### src/rtl/adder_stage_pkg.sv
// adder_stage_pkg: shared types and constants for the adder stage wrapper.
//   state_t         : controller FSM state encoding (IDLE, SETTLE)
//   W_DEF/SUM_W_DEF : default operand / sum widths of the prefix adder
//   SETTLE_CYC_MAX  : largest supported settle time; sizes the settle counter
package adder_stage_pkg;

    typedef enum logic [0:0] {
        IDLE   = 1'b0,
        SETTLE = 1'b1
    } state_t;

    localparam int unsigned W_DEF          = 6;
    localparam int unsigned SUM_W_DEF      = W_DEF + 1;
    localparam int unsigned SETTLE_CYC_MAX = 15;
    localparam int unsigned SETTLE_W       = $clog2(SETTLE_CYC_MAX + 1);

endpackage : adder_stage_pkg

### src/rtl/adder_stage_fifo.sv
// adder_stage_fifo: synchronous DEPTH-entry result FIFO (DEPTH a power of two).
// Ports:
//   clk, rst_n        : clock, synchronous active-low reset (clears pointers/count)
//   push, push_data   : write request and data (ignored when full)
//   pop               : read request (ignored when empty)
//   head              : entry at the read pointer, 0 when empty
//   count             : number of stored entries, 0..DEPTH
//   full, empty       : occupancy flags
module adder_stage_fifo #(
    parameter  int unsigned DW    = 7,
    parameter  int unsigned DEPTH = 2,
    localparam int unsigned CW    = $clog2(DEPTH + 1)
) (
    input  logic          clk,
    input  logic          rst_n,
    input  logic          push,
    input  logic [DW-1:0] push_data,
    input  logic          pop,
    output logic [DW-1:0] head,
    output logic [CW-1:0] count,
    output logic          full,
    output logic          empty
);

    localparam int unsigned PW = (DEPTH > 1) ? $clog2(DEPTH) : 1;

    logic [DW-1:0] mem [DEPTH];
    logic [PW-1:0] wr_ptr;
    logic [PW-1:0] rd_ptr;
    logic [CW-1:0] cnt;
    logic          do_push;
    logic          do_pop;

    assign full    = (cnt == CW'(DEPTH));
    assign empty   = (cnt == '0);
    assign do_push = push && !full;
    assign do_pop  = pop && !empty;
    assign count   = cnt;

    // Empty FIFO presents zero rather than stale storage.
    assign head = empty ? '0 : mem[rd_ptr];

    // Pointers and occupancy; power-of-two depth lets pointers wrap naturally.
    always_ff @(posedge clk) begin
        if (!rst_n) begin
            wr_ptr <= '0;
            rd_ptr <= '0;
            cnt    <= '0;
        end else begin
            if (do_push) begin
                wr_ptr <= wr_ptr + PW'(1);
            end
            if (do_pop) begin
                rd_ptr <= rd_ptr + PW'(1);
            end
            case ({do_push, do_pop})
                2'b10:   cnt <= cnt + CW'(1);
                2'b01:   cnt <= cnt - CW'(1);
                default: cnt <= cnt;
            endcase
        end
    end

    // Storage needs no reset: head is masked while empty.
    always_ff @(posedge clk) begin
        if (do_push) begin
            mem[wr_ptr] <= push_data;
        end
    end

endmodule : adder_stage_fifo

### src/rtl/adder_stage_ctrl.sv
// adder_stage_ctrl: sequential wrapper around the external combinational
// prefix adder. Operands are accepted over in_valid/in_ready, registered onto
// add_x/add_y, and after SETTLE_CYC cycles add_s is captured into a result
// FIFO drained over out_valid/out_ready.
// Optional build macro: ADDER_STAGE_CHECK_EN enables a behavioural sum checker
// driving the sticky err flag; when undefined err is tied low.
// Ports:
//   clk, rst_n          : clock, synchronous active-low reset
//   in_valid/in_ready   : operand handshake, in_x/in_y operands
//   add_x/add_y         : registered operands to the adder
//   add_s               : adder sum (sampled only on the capture edge)
//   out_valid/out_ready : result handshake, out_sum is the FIFO head
//   done_cnt            : popped-result counter, wraps
//   err                 : sticky sum-mismatch flag
module adder_stage_ctrl
    import adder_stage_pkg::*;
#(
    parameter int unsigned W          = W_DEF,
    parameter int unsigned SETTLE_CYC = 1,
    parameter int unsigned DEPTH      = 2,
    parameter int unsigned CNT_W      = 16
) (
    input  logic             clk,
    input  logic             rst_n,
    input  logic             in_valid,
    output logic             in_ready,
    input  logic [W-1:0]     in_x,
    input  logic [W-1:0]     in_y,
    output logic [W-1:0]     add_x,
    output logic [W-1:0]     add_y,
    input  logic [W:0]       add_s,
    output logic             out_valid,
    input  logic             out_ready,
    output logic [W:0]       out_sum,
    output logic [CNT_W-1:0] done_cnt,
    output logic             err
);

    localparam int unsigned SUM_W = W + 1;
    localparam int unsigned CW    = $clog2(DEPTH + 1);

    state_t              state;
    state_t              state_nxt;
    logic [SETTLE_W-1:0] settle_cnt;
    logic                settle_done;
    logic                slot_free;
    logic                load_c;
    logic                capture_c;
    logic                pop_c;
    logic [CW-1:0]       fifo_count;
    logic                fifo_full;
    logic                fifo_empty;

    assign settle_done = (settle_cnt == '0);
    assign slot_free   = (fifo_count < CW'(DEPTH));

    // State register.
    always_ff @(posedge clk) begin
        if (!rst_n) begin
            state <= IDLE;
        end else begin
            state <= state_nxt;
        end
    end

    // Next-state logic.
    always_comb begin
        state_nxt = state;
        case (state)
            IDLE: begin
                if (in_valid && slot_free) begin
                    state_nxt = SETTLE;
                end
            end
            SETTLE: begin
                if (settle_done) begin
                    state_nxt = IDLE;
                end
            end
            default: state_nxt = IDLE;
        endcase
    end

    // Output decode: handshake ready, operand load and sum capture strobes.
    always_comb begin
        in_ready  = 1'b0;
        load_c    = 1'b0;
        capture_c = 1'b0;
        case (state)
            IDLE: begin
                in_ready = slot_free;
                load_c   = in_valid && slot_free;
            end
            SETTLE: begin
                capture_c = settle_done;
            end
            default: begin
                in_ready = 1'b0;
            end
        endcase
    end

    // Operand registers hold between operations; settle counter times capture.
    always_ff @(posedge clk) begin
        if (!rst_n) begin
            add_x      <= '0;
            add_y      <= '0;
            settle_cnt <= '0;
        end else if (load_c) begin
            add_x      <= in_x;
            add_y      <= in_y;
            settle_cnt <= SETTLE_W'(SETTLE_CYC - 1);
        end else if ((state == SETTLE) && !settle_done) begin
            settle_cnt <= settle_cnt - SETTLE_W'(1);
        end
    end

    // A slot is reserved at accept time, so a capture never finds the FIFO full.
    always_ff @(posedge clk) begin
        if (rst_n && capture_c) begin
            assert (!fifo_full)
            else $error("capture into full result FIFO");
        end
    end

    assign pop_c     = !fifo_empty && out_ready;
    assign out_valid = !fifo_empty;

    adder_stage_fifo #(
        .DW    (SUM_W),
        .DEPTH (DEPTH)
    ) u_fifo (
        .clk       (clk),
        .rst_n     (rst_n),
        .push      (capture_c),
        .push_data (add_s),
        .pop       (pop_c),
        .head      (out_sum),
        .count     (fifo_count),
        .full      (fifo_full),
        .empty     (fifo_empty)
    );

    // Completed-result counter, wraps modulo 2^CNT_W.
    always_ff @(posedge clk) begin
        if (!rst_n) begin
            done_cnt <= '0;
        end else if (pop_c) begin
            done_cnt <= done_cnt + CNT_W'(1);
        end
    end

`ifdef ADDER_STAGE_CHECK_EN
    logic [SUM_W-1:0] exp_sum;

    assign exp_sum = SUM_W'(add_x) + SUM_W'(add_y);

    // Sticky mismatch flag; the captured value is still the adder's output.
    always_ff @(posedge clk) begin
        if (!rst_n) begin
            err <= 1'b0;
        end else if (capture_c && (add_s != exp_sum)) begin
            err <= 1'b1;
        end
    end
`else
    assign err = 1'b0;
`endif

endmodule : adder_stage_ctrl

### config.mk
export PLATFORM = ihp-sg13g2
export DESIGN_NAME = adder_stage_ctrl
export DESIGN_NICKNAME = d
export VERILOG_FILES = /design/src/rtl/adder_stage_pkg.sv /design/src/rtl/adder_stage_fifo.sv /design/src/rtl/adder_stage_ctrl.sv
export SDC_FILE = /design/constraint.sdc
export NUM_CORES = 1
export LEC_CHECK = 0
export ABC_AREA = 1
export BUFFER_PORTS_ARGS = -buffer_cell sg13g2_buf_2
export CAP_MARGIN = 20
export CORE_AREA = 17 17 127 103
export CTS_CLUSTER_SIZE = 6
export DETAILED_ROUTE_END_ITERATION = 7
export DIE_AREA = 0 0 144 120
export PLACE_DENSITY = 0.72
export SLEW_MARGIN = 20
export SYNTH_ARGS = -nofsm -noshare
export SYNTH_HDL_FRONTEND = slang
export SYNTH_HIERARCHICAL = 1
export SYNTH_SLANG_ARGS = --single-unit
### constraint.sdc
create_clock -name clk -period 1.75 [get_ports clk]
set_clock_uncertainty 0.05 [all_clocks]
set_input_delay 0.175 -clock clk [delete_from_list [all_inputs] [get_ports clk]]
set_output_delay 0.175 -clock clk [all_outputs]
set_load 0.005 [all_outputs]
Word level (Yosys, flattened, before mapping)
Memories as Yosys holds them, arrays and structs flattened. A register that Yosys moved wholly into a read port is not among the register bits.
Cells that the tools add are included.
W data, S select, Z words.
Storage, ports and cells
  bits in writable memories: 14
  output and inout bits: 38
  flip-flop bits (word level): 37
  memories: 1
Memories
  u_fifo.mem: depth 2, bits a word 7, read ports 1, clocked after memory_dff 1, wr ports 1, line adder_stage_fifo.sv:27  | logic [DW-1:0] mem [DEPTH];
Operators by class
  reduce and logical (&&, ||, !) cells: 12
  order comparisons: 1
  bitwise operators: 2
  equal/unequal tests: 3
  multiplexer cells: 12
  add/subtract/negate cells: 6
Operator list (number)
  $add A16 B1 Y16 const B: 1
  $mux W1: 9
  $mux W7: 1
  $logic_and A1 B1 Y1: 5
  $eq A2 B2 Y1 const B: 2
  $logic_not A4 Y1: 1
  $pmux W2 S2: 1
  $sub A4 B1 Y4 const B: 1
  $logic_not A1 Y1: 3
  $add A1 B1 Y1 const B: 2
  $add A2 B1 Y2 const B: 1
  $eq A2 B1 Y1 const B: 1
  $logic_not A2 Y1: 1
  $lt A2 B2 Y1 const B: 1
  $not A1 Y1: 2
  $pmux W1 S2: 1
  $reduce_bool A2 Y1: 1
  $reduce_or A2 Y1: 1
  $sub A2 B1 Y2 const B: 1

Depth between registers and ports, before layout
Gate-level depths: netlist of run 1.
  depth in word-level cells: 6
  mapped depth: 12

Modules after synthesis
Netlist of run 1, hierarchy kept.
Modules (own cells, without submodules)
  adder_stage_ctrl: area an instance 2699.8 sq um, cells each 169, times used 1
  adder_stage_fifo: area an instance 1745.5 sq um, cells each 121, times used 1

Worst setup path after synthesis of run 1
OpenSTA, ideal clock, no wires.
  path type: register to register
  start: register u_fifo.cnt[1] (netlist: u_fifo/count[1])
  end: register done_cnt[15]
  setup slack: 218 ps
  data required time: 1580 ps
  clock period less this slack: 1532 ps
  data arrival time: 1363 ps
  buffers on the path: 0
  stages on the path, launching flop included: 12
  setup time: 120 ps
  cell sequence: dfrbpq_1 nor2_1 inv_4 nand2_2 nor2_2 nand4_1 nor3_2 nand4_1 nor3_2 nand3_1 nand2b_2 nor2b_2
On the way
  cells in the longest elaborated chain, start to end: 3
Ends and longest elaborated chain
  from (decl): line adder_stage_fifo.sv:30  | logic [CW-1:0] cnt;
  from (signal assigned): line adder_stage_fifo.sv:57  | 2'b10: cnt <= cnt + CW'(1);
  from (signal assigned): line adder_stage_fifo.sv:58  | 2'b01: cnt <= cnt - CW'(1);
  from (signal assigned): line adder_stage_fifo.sv:59  | default: cnt <= cnt;
  $logic_not A2 Y1: line adder_stage_fifo.sv:35  | assign empty = (cnt == '0);
  net fifo_empty: line adder_stage_ctrl.sv:52  | logic fifo_empty;
  $logic_not A1 Y1
  net out_valid: line adder_stage_ctrl.sv:32  | output logic out_valid,
  $logic_and A1 B1 Y1: line adder_stage_ctrl.sv:126  | assign pop_c = !fifo_empty && out_ready;
  to (signal assigned): line adder_stage_ctrl.sv:149  | done_cnt <= done_cnt + CNT_W'(1);
  to (decl): line adder_stage_ctrl.sv:35  | output logic [CNT_W-1:0] done_cnt,
The timed path passes the listed nets, and every way through them passes these cells.
A chain may end at the register's enable or synchronous reset.

Worst setup path after layout of run 1
  start: register u_fifo.cnt[1] (netlist: u_fifo/count[1])
  end: register done_cnt[15]
On the way
  cells in the longest elaborated chain, start to end: 3
Ends and longest elaborated chain (line)
  $logic_not A2 Y1: adder_stage_fifo.sv:35
  net fifo_empty: adder_stage_ctrl.sv:52
  $logic_not A1 Y1: adder_stage_ctrl.sv:126
  $logic_and A1 B1 Y1: adder_stage_ctrl.sv:126
The timed path passes the listed nets, and every way through them passes these cells.

==> flow_summary.yaml, run 1 <==
run_status:
  outcome: "finished, final reports clean"
final_layout:
  drive_gt1_share_pct: 20.3
  area_growth_pct: 25.3
  diodes: 0
  final_nets: 444
clock_tree:
  cts_tree: "built"
  path_clk_slew_ps: 50
  clock_latency_ps: 240
  root_buffer: "buf_4"
  clockBufferDepth: 2
  htreeDepth: 3
  cts_buffers: 9
  clock_sinks: 52
routing:
  route.detailed.drc: 0
  firstDrtPassIters: 4
  wl_metal2_um: 4210
  metal3_length_um: 3570
  vias: 2056
  avgViaCountPerCell: 4.86
  drt_iter0_drc: 114
  final_antenna_net_count: 0
  wl_per_cell_um: 18.6
  route.metal4.wl_um: 68
  totalWireLength_um: 7850
placement:
  dp_hpwl_um: 6140
  dp_slack_ps: 45.5
  place.gp.congestion: 0.536
  port_buffers: 59
critical_path:
  cp_slowest_cell: "dfrbpq_2"
  r2r_setup_slack_ps: 100
  worstSetupEndpointType: "flip-flop"
  reg2regPathDepth: 13
  setup.worst_path.end: "done_cnt[15]"
  r2r_start: "u_fifo/count[1]"
  crit_required_ps: 1820
  reg2reg_to: "done_cnt[15]"
  cp_slowest_stage_delay_ps: 200
  critical_path_peak_fanout: 6
  critPathLaunch: "u_fifo/count[1]"
  arrival_ps: 1720
  critPathKind: "flip-flop to flip-flop"
  crit_path_cell_trace: "nor2_2 > inv_4 > nand2_2 > nor2_2 > nand4_1 > buf_2 > nor3_2 > nand4_1 > buf_2 > nor3_2 > nand3_1 > nand2b_2 > nor2b_2"
  start_kind: "flip-flop"
worst_hold_path:
  hold_class: "input pin to flip-flop"
  worstHoldStart: "add_s[5]"
die:
  die_w_um: 144
  taps: 0
  io_pins: 61
  dieArea_um2: 17300
  rows: 22
  core_area_um2: 9100
  initial_core_util_pct: 48.8
  die_h_um: 120
power:
  irDropWorstVdd_mv: 7.15
  power_density_nw_per_um2: 458
  p_leak_nw: 239
global_route:
  grt_pass1_vias: 2067
  grt_start_max_net_pins: 9
  antenna_found_initial: 0
  grt_usage_pct: 6.27
  grt_overflow_total: 0
  grt_pass1_wl_um: 12200
logic_synthesis:
  syn_area_per_cell_um2: 15.4
  synth_warnings: 4
  synthCells: 289
  netlist_area_um2: 4440
timing:
  fin_ws_ps: 102
  finalHoldViolations: 0
  finalCritPeriodShare_pct: 94.2
  setup_viol: 0
  whs_ps: 62.9
  period_needed_ps: 1650
  drv_fanout: 0
  drv_slew: 0
  fmax_ghz: 0.607
  finalSetupTns_ps: 0
  max_slew_margin_pct: 85.7
  worstMarginPinSlew_ps: 358
job:
  maxCapViolations: 0
[layer usage]
layer	part of all wire (%)	vias up	track usage [%]
Metal1	-	1163	-
Metal2	54	874	15.2
Metal3	45	19	10.6
Metal4	0.87	0	0
Metal5	0	-	0
[report_power, final]
group | switching, mW | internal [mW]
clock network | 0.252 | 0.196
logic | 0.148 | 0.107
registers | 0.0494 | 1.79
[what timing repair did]
action                     in CTS  in global routing
setup buffers                   0                 10
resized for setup               0                  3
hold endpoints to repair        0                  0
setup endpoints to repair       0                  4
hold buffers                    0                  0
[critical path, delay by kind of cell, from the launching register on]
| kind | cells | cell delay [ps] |
|---|---|---|
| flip-flops | 1 | 200 |
| AND/OR/NAND/NOR | 10 | 1030 |
| buffers and inverters | 3 | 270 |
[flip-flops by register name (all words and copies together), names as in the netlist, named ones only]
register and cells:
u_fifo/wr_ptr 1, u_fifo/rd_ptr 1, state 1, done_cnt 16, add_y 6, settle_cnt 4
u_fifo/mem 14, u_fifo/count 2, add_x 6
[metrics by stage]
step                      cell area, µm²  util [%]  power, mW  instances
after floorplan                     4800         -       2.01        339
after global placement              5330      58.5       2.10        400
after detailed placement            5330      58.5       2.11        400
after CTS                           5480      60.2       2.55        413
after global routing                5560      61.1       2.65        423
final                               5560      61.1       2.55        423
[worst min-delay path by stage]
| stage | endpoint | slack [ps] | cells after the start |
|---|---|---|---|
| floorplan | u_fifo/count[0] | 210 | 2 |
| global placement | add_y[3] | 230 | 2 |
| detailed placement | u_fifo/mem[0][6] | 230 | 2 |
| CTS | u_fifo/mem[1][5] | 50 | 3 |
| global route | u_fifo/mem[1][5] | 50 | 3 |
| finish | u_fifo/mem[1][5] | 60 | 3 |
[area by class of cell]
class | count | area (µm²)
repair buffers | 80 | 691
tie cells | 53 | 385
clock inverters | 4 | 21.8
clock buffers | 9 | 131
flip-flops and latches | 52 | 2550
multi-input cells | 179 | 1520
inverters | 46 | 265
fillers | 515 | 3540
[cells in the final DEF, fill, tap and decap left out, drive strengths merged]
cell type	instances
nand2b	3
inv	50
tielo	1
a21oi	26
tiehi	52
buf	89
dfrbpq	52
nor3	18
nand4	3
nor2b	2
nand3	17
nor2	32
nand2	57
and2	2
o21ai	19
(Power assumes the default switching activity.)
==> run 2, diff against run 1 <==
--- a/config.mk
+++ b/config.mk
@@ -8,11 +8,13 @@
 export ABC_AREA = 1
 export BUFFER_PORTS_ARGS = -buffer_cell sg13g2_buf_2
 export CAP_MARGIN = 20
-export CORE_AREA = 17 17 127 103
+export CELL_PAD_IN_SITES_DETAIL_PLACEMENT = 1
+export CELL_PAD_IN_SITES_GLOBAL_PLACEMENT = 1
+export CORE_AREA = 17 17 137 111
 export CTS_CLUSTER_SIZE = 6
 export DETAILED_ROUTE_END_ITERATION = 7
-export DIE_AREA = 0 0 144 120
-export PLACE_DENSITY = 0.72
+export DIE_AREA = 0 0 154 128
+export PLACE_DENSITY = 0.77
 export SLEW_MARGIN = 20
 export SYNTH_ARGS = -nofsm -noshare
 export SYNTH_HDL_FRONTEND = slang
==> run 2 against run 1 <==
Via count is 3.6% higher; count of clock-buffer cells in the layout did not move; critical endpoint unchanged; worst hold slack better by 5.9 ps; sequential power barely moved; first-iteration DRC count down 30%; critical path type unchanged; global-route usage down 0.26 points; critical path depth is 1 lower; largest power group unchanged; flip-flop and latch count stayed put; highest routed layer unchanged.
==> flow_summary.yaml, run 2 (synthesis results as in run 1) <==
run_status:
  outcome: "finished, final reports clean"
clock_tree:
  path_clk_slew_ps: 50
  cts_buffers: 9
  clock_sinks: 52
  cts_tree: "built"
  root_buffer: "buf_4"
  clock_latency_ps: 230
  clockBufferDepth: 2
  htreeDepth: 3
final_layout:
  nFillCells: 796
  seqCellArea_um2: 2550
  top_regs: "done_cnt (16), u_fifo/mem (14)"
  multiInputGateArea_um2: 1530
  largest_reg_flops: 16
  mostFrequentLayoutCells: "60 x buf_2, 55 x nand2_1, 52 x tiehi"
  instances_no_fill: 429
  top_register: "done_cnt"
  final_common_cell: "buf_2"
  final_nets: 450
  area_growth_pct: 26.6
  drive_gt1_share_pct: 20.5
  diodes: 0
global_route:
  grt_usage_pct: 6.01
  grt_overflow_total: 0
  grt_pass1_wl_um: 13400
  grt_start_max_net_pins: 9
  antenna_found_initial: 0
  grt_pass1_vias: 2220
die:
  taps: 0
  rows: 24
  core_area_um2: 10800
  die_h_um: 128
  io_pins: 61
  dieArea_um2: 19700
  initial_core_util_pct: 40.9
  die_w_um: 154
timing:
  rsz0062_at_grt: "true"
  drv_fanout: 0
  finalHoldViolations: 0
  finalCritPeriodShare_pct: 95.4
  fmax_ghz: 0.599
  finalSetupTns_ps: 0
  max_slew_margin_pct: 89.8
  setup_viol: 0
  period_needed_ps: 1670
  drv_slew: 0
  whs_ps: 68.7
  worstMarginPinSlew_ps: 257
routing:
  wl_per_cell_um: 20.3
  avgViaCountPerCell: 4.97
  firstDrtPassIters: 4
  route.detailed.drc: 0
  final_antenna_net_count: 0
  totalWireLength_um: 8690
  drt_iter0_drc: 80
  vias: 2130
critical_path:
  worstSetupEndpointType: "flip-flop"
  critPathKind: "flip-flop to flip-flop"
  arrival_ps: 1730
  start_kind: "flip-flop"
  critPathLaunch: "u_fifo/count[1]"
  critical_path_peak_fanout: 6
  r2r_start: "u_fifo/count[1]"
  crit_required_ps: 1820
placement:
  dp_hpwl_um: 6790
  port_buffers: 59
  place.gp.congestion: 0.537
  place_inst: 402
power:
  p_leak_nw: 302
  power_density_nw_per_um2: 453
  irDropWorstVdd_mv: 4.82
worst_hold_path:
  hold_class: "input pin to flip-flop"
  worstHoldStart: "add_s[6]"
job:
  maxCapViolations: 0
[run 2: cell count changes in the layout (fill, tap and decap cells not counted), sizes merged]
cell and change:
buf +6
[run 2: final timing paths]
check | end | slack [ps] | depth (start not counted)
hold / removal | u_fifo/mem[1][6] | 70 | 3
setup / recovery | done_cnt[15] | 80 | 12
setup reg to reg | done_cnt[15] | 80 | 12
hold reg to reg | add_x[3] | 240 | 2
[run 2: worst max-delay path, cell delays in order (launching register included)]
cell      delay (ps)
dfrbpq_2         190
nor2_2            50
inv_4             30
nand2_2           70
nor2_2           100
nand4_1          100
buf_2            120
nor3_2           140
nand4_1          190
nor3_2           210
nand3_1          170
nand2b_2          50
nor2b_2           90
[run 2: metal layers]
layer   wire length (µm)  GRT usage [%]  vias to the layer above
Metal2              4680           14.6                      936
Metal5                 0              0                        -
Metal3              3940           10.0                       19
Metal1                 -              -                     1175
Metal4                79              0                        0
[run 2: stage by stage]
step	utilization (%)	setup WS (ps)	area [µm²]	power (mW)
2_1_floorplan	-	218	4800	2.01
3_3_place_gp	49.3	114	5340	2.11
3_5_place_dp	49.3	21.7	5340	2.12
4_1_cts	50.7	9.03	5490	2.57
5_1_grt	51.8	-109	5620	2.67
6_report	51.8	81.3	5620	2.55
[run 2: what timing repair did]
action	in CTS	in global routing
hold buffers	0	0
endpoints found under the hold margin	0	0
setup buffers	0	14
endpoints found under the setup margin	0	4
resized for setup	0	6
[run 2: power breakdown]
part | switching, mW | internal (mW) | total, mW
Sequential | 0.0469 | 1.79 | 1.84
Clock | 0.251 | 0.197 | 0.448
Combinational | 0.153 | 0.108 | 0.262
Total | 0.451 | 2.10 | 2.55
[run 2: cell type report]
type	instances	area share, %
sequential	52	45.4
multi-input combinational	179	27.3
timing repair buffer	86	13.0
tie	53	6.85
inverter	46	4.71
clock buffer	9	2.32
clock inverter	4	0.387
==> run 3, diff against run 2 <==
--- a/config.mk
+++ b/config.mk
@@ -10,11 +10,11 @@
 export CAP_MARGIN = 20
 export CELL_PAD_IN_SITES_DETAIL_PLACEMENT = 1
 export CELL_PAD_IN_SITES_GLOBAL_PLACEMENT = 1
-export CORE_AREA = 17 17 137 111
+export CORE_AREA = 17 17 143 115
 export CTS_CLUSTER_SIZE = 6
 export DETAILED_ROUTE_END_ITERATION = 7
-export DIE_AREA = 0 0 154 128
-export PLACE_DENSITY = 0.77
+export DIE_AREA = 0 0 160 132
+export PLACE_DENSITY_LB_ADDON = 0.1
 export SLEW_MARGIN = 20
 export SYNTH_ARGS = -nofsm -noshare
 export SYNTH_HDL_FRONTEND = slang
==> constraint.sdc (replaced) <==
create_clock -name clk -period 1.5 [get_ports clk]
set_clock_uncertainty 0.05 [all_clocks]
set_input_delay 0.15 -clock clk [delete_from_list [all_inputs] [get_ports clk]]
set_output_delay 0.15 -clock clk [all_outputs]
set_load 0.005 [all_outputs]
==> run 3 against run 2 <==
Final area increased by 0.23%; via count decreased by 3.1%; final cell count decreased by 0.23%; total power up 18%; global-route usage shrank 0.35 points; fmax increased by 16%; first-iteration DRC count did not move; critical path depth increased by 1; count of clock-buffer cells in the layout stayed put; flip-flop and latch count is the same; sequential share of layout area is 0.17 points lower; register-to-register slack lost 20 ps.
==> flow_summary.yaml, run 3 (synthesis results as in run 1) <==
run_status:
  outcome: "finished, final reports clean"
clock_tree:
  hold_buffers: 0
  root_buffer: "buf_4"
  clock_latency_ps: 240
  cts_buffers: 9
  clockBufferDepth: 2
  cts_tree: "built"
  path_clk_slew_ps: 50
  htreeDepth: 3
  clock_sinks: 52
die:
  die_h_um: 132
  io_pins: 61
  initial_core_util_pct: 37.5
  dieArea_um2: 21100
  core_area_um2: 11800
  die_w_um: 160
  taps: 0
  rows: 25
critical_path:
  start_kind: "flip-flop"
  crit_path_cell_trace: "nor2_2 > inv_4 > nand2_2 > nor2_2 > nand4_1 > buf_2 > nor3_2 > nand4_1 > nor3_2 > buf_2 > buf_2 > buf_8 > nor3_2"
  cp_slowest_stage_delay_ps: 190
  critPathLaunch: "u_fifo/count[0]"
  reg2reg_to: "done_cnt[11]"
  cp_slowest_cell: "dfrbpq_1"
  critical_path_peak_fanout: 4
  setup.worst_path.end: "done_cnt[11]"
  reg2regPathDepth: 13
  critPathKind: "flip-flop to flip-flop"
  worstSetupEndpointType: "flip-flop"
  r2r_setup_slack_ps: 60
  crit_required_ps: 1570
  arrival_ps: 1510
  r2r_start: "u_fifo/count[0]"
global_route:
  grt_pass1_vias: 2346
  grt_overflow_total: 0
  grt_start_max_net_pins: 9
  antenna_found_initial: 0
  grt_usage_pct: 5.67
  grt_pass1_wl_um: 13600
timing:
  drv_slew: 0
  fmax_ghz: 0.693
  period_needed_ps: 1440
  finalSetupTns_ps: 0
  rsz0062_at_grt: "true"
  worstMarginPinSlew_ps: 229
  fin_ws_ps: 57.9
  finalCritPeriodShare_pct: 96.1
  finalHoldViolations: 0
  max_slew_margin_pct: 90.9
  setup_viol: 0
  drv_fanout: 0
final_layout:
  final_common_cell: "buf_2"
  diodes: 0
  instances_no_fill: 428
  drive_gt1_share_pct: 20.8
  mostFrequentLayoutCells: "62 x buf_2, 55 x nand2_1, 52 x dfrbpq_1, 52 x tiehi, 46 x inv_1"
  top_regs: "done_cnt (16), u_fifo/mem (14)"
  area_growth_pct: 26.8
  post-route-util_pct: 47.6
  largest_reg_flops: 16
  top_register: "done_cnt"
  final_nets: 449
job:
  maxCapViolations: 0
routing:
  wl_per_cell_um: 19.7
  route.detailed.drc: 0
  totalWireLength_um: 8430
  final_antenna_net_count: 0
  avgViaCountPerCell: 4.82
  drt_iter0_drc: 80
  firstDrtPassIters: 4
  vias: 2064
worst_hold_path:
  hold_class: "input pin to flip-flop"
power:
  irDropWorstVdd_mv: 13.5
  p_leak_nw: 366
  power_density_nw_per_um2: 532
placement:
  place.gp.congestion: 0.529
  port_buffers: 59
  place_inst: 411
  dp_hpwl_um: 6620
  dp_slack_ps: 8.56
## run 3: area by class of cell
cell class / instances / area [µm²]
timing repair buffer: 85 / 746
clock buffer: 9 / 131
fill: 869 / 6210
inverter: 46 / 265
clock inverter: 4 / 21.8
multi-input combinational: 179 / 1540
sequential: 52 / 2550
tie: 53 / 385
## run 3: per-stage QoR
step	hold WS [ps]	instance area, µm²	power (mW)
4_1_cts	27.2	5580	3.02
2_1_floorplan	186	4800	2.34
6_report	39.5	5630	2.99
3_5_place_dp	228	5410	2.48
5_1_grt	21.4	5630	3.13
3_3_place_gp	227	5410	2.47
## run 3: critical path: cells and delay by family, from the launching register on
family	cells	cell delay, ps
buf+inv	5	410
simple gates	8	670
flops	1	190
## run 3: per-layer routing
layer | global-route usage (%) | wire (µm) | vias to the layer above
Metal1 | - | - | 1181
Metal2 | 12.6 | 4290 | 874
Metal3 | 10.3 | 4110 | 9
Metal4 | 0 | 35 | 0
Metal5 | 0 | 0 | -
## run 3: what timing repair did
action | 4_1_cts | 5_1_grt
pin swaps | 1 | 5
setup buffers | 2 | 2
endpoints found under the setup margin | 1 | 17
resized for setup | 0 | 6
gates cloned | 0 | 0
## run 3: worst min path at each step
stage                     start                to  depth (start not counted)
2_1_floorplan             rst_n   u_fifo/count[0]                          2
3_5_place_dp   u_fifo/mem[0][6]  u_fifo/mem[0][6]                          2
3_3_place_gp           add_x[0]          add_x[0]                          2
4_1_cts                add_s[0]  u_fifo/mem[1][0]                          3
5_1_grt                add_s[5]  u_fifo/mem[1][5]                          3
6_report               add_s[4]  u_fifo/mem[0][4]                          3
## run 3: power breakdown
part           internal [mW]  switching, mW
Sequential              2.09         0.0552
Clock                  0.230          0.312
Combinational          0.129          0.180
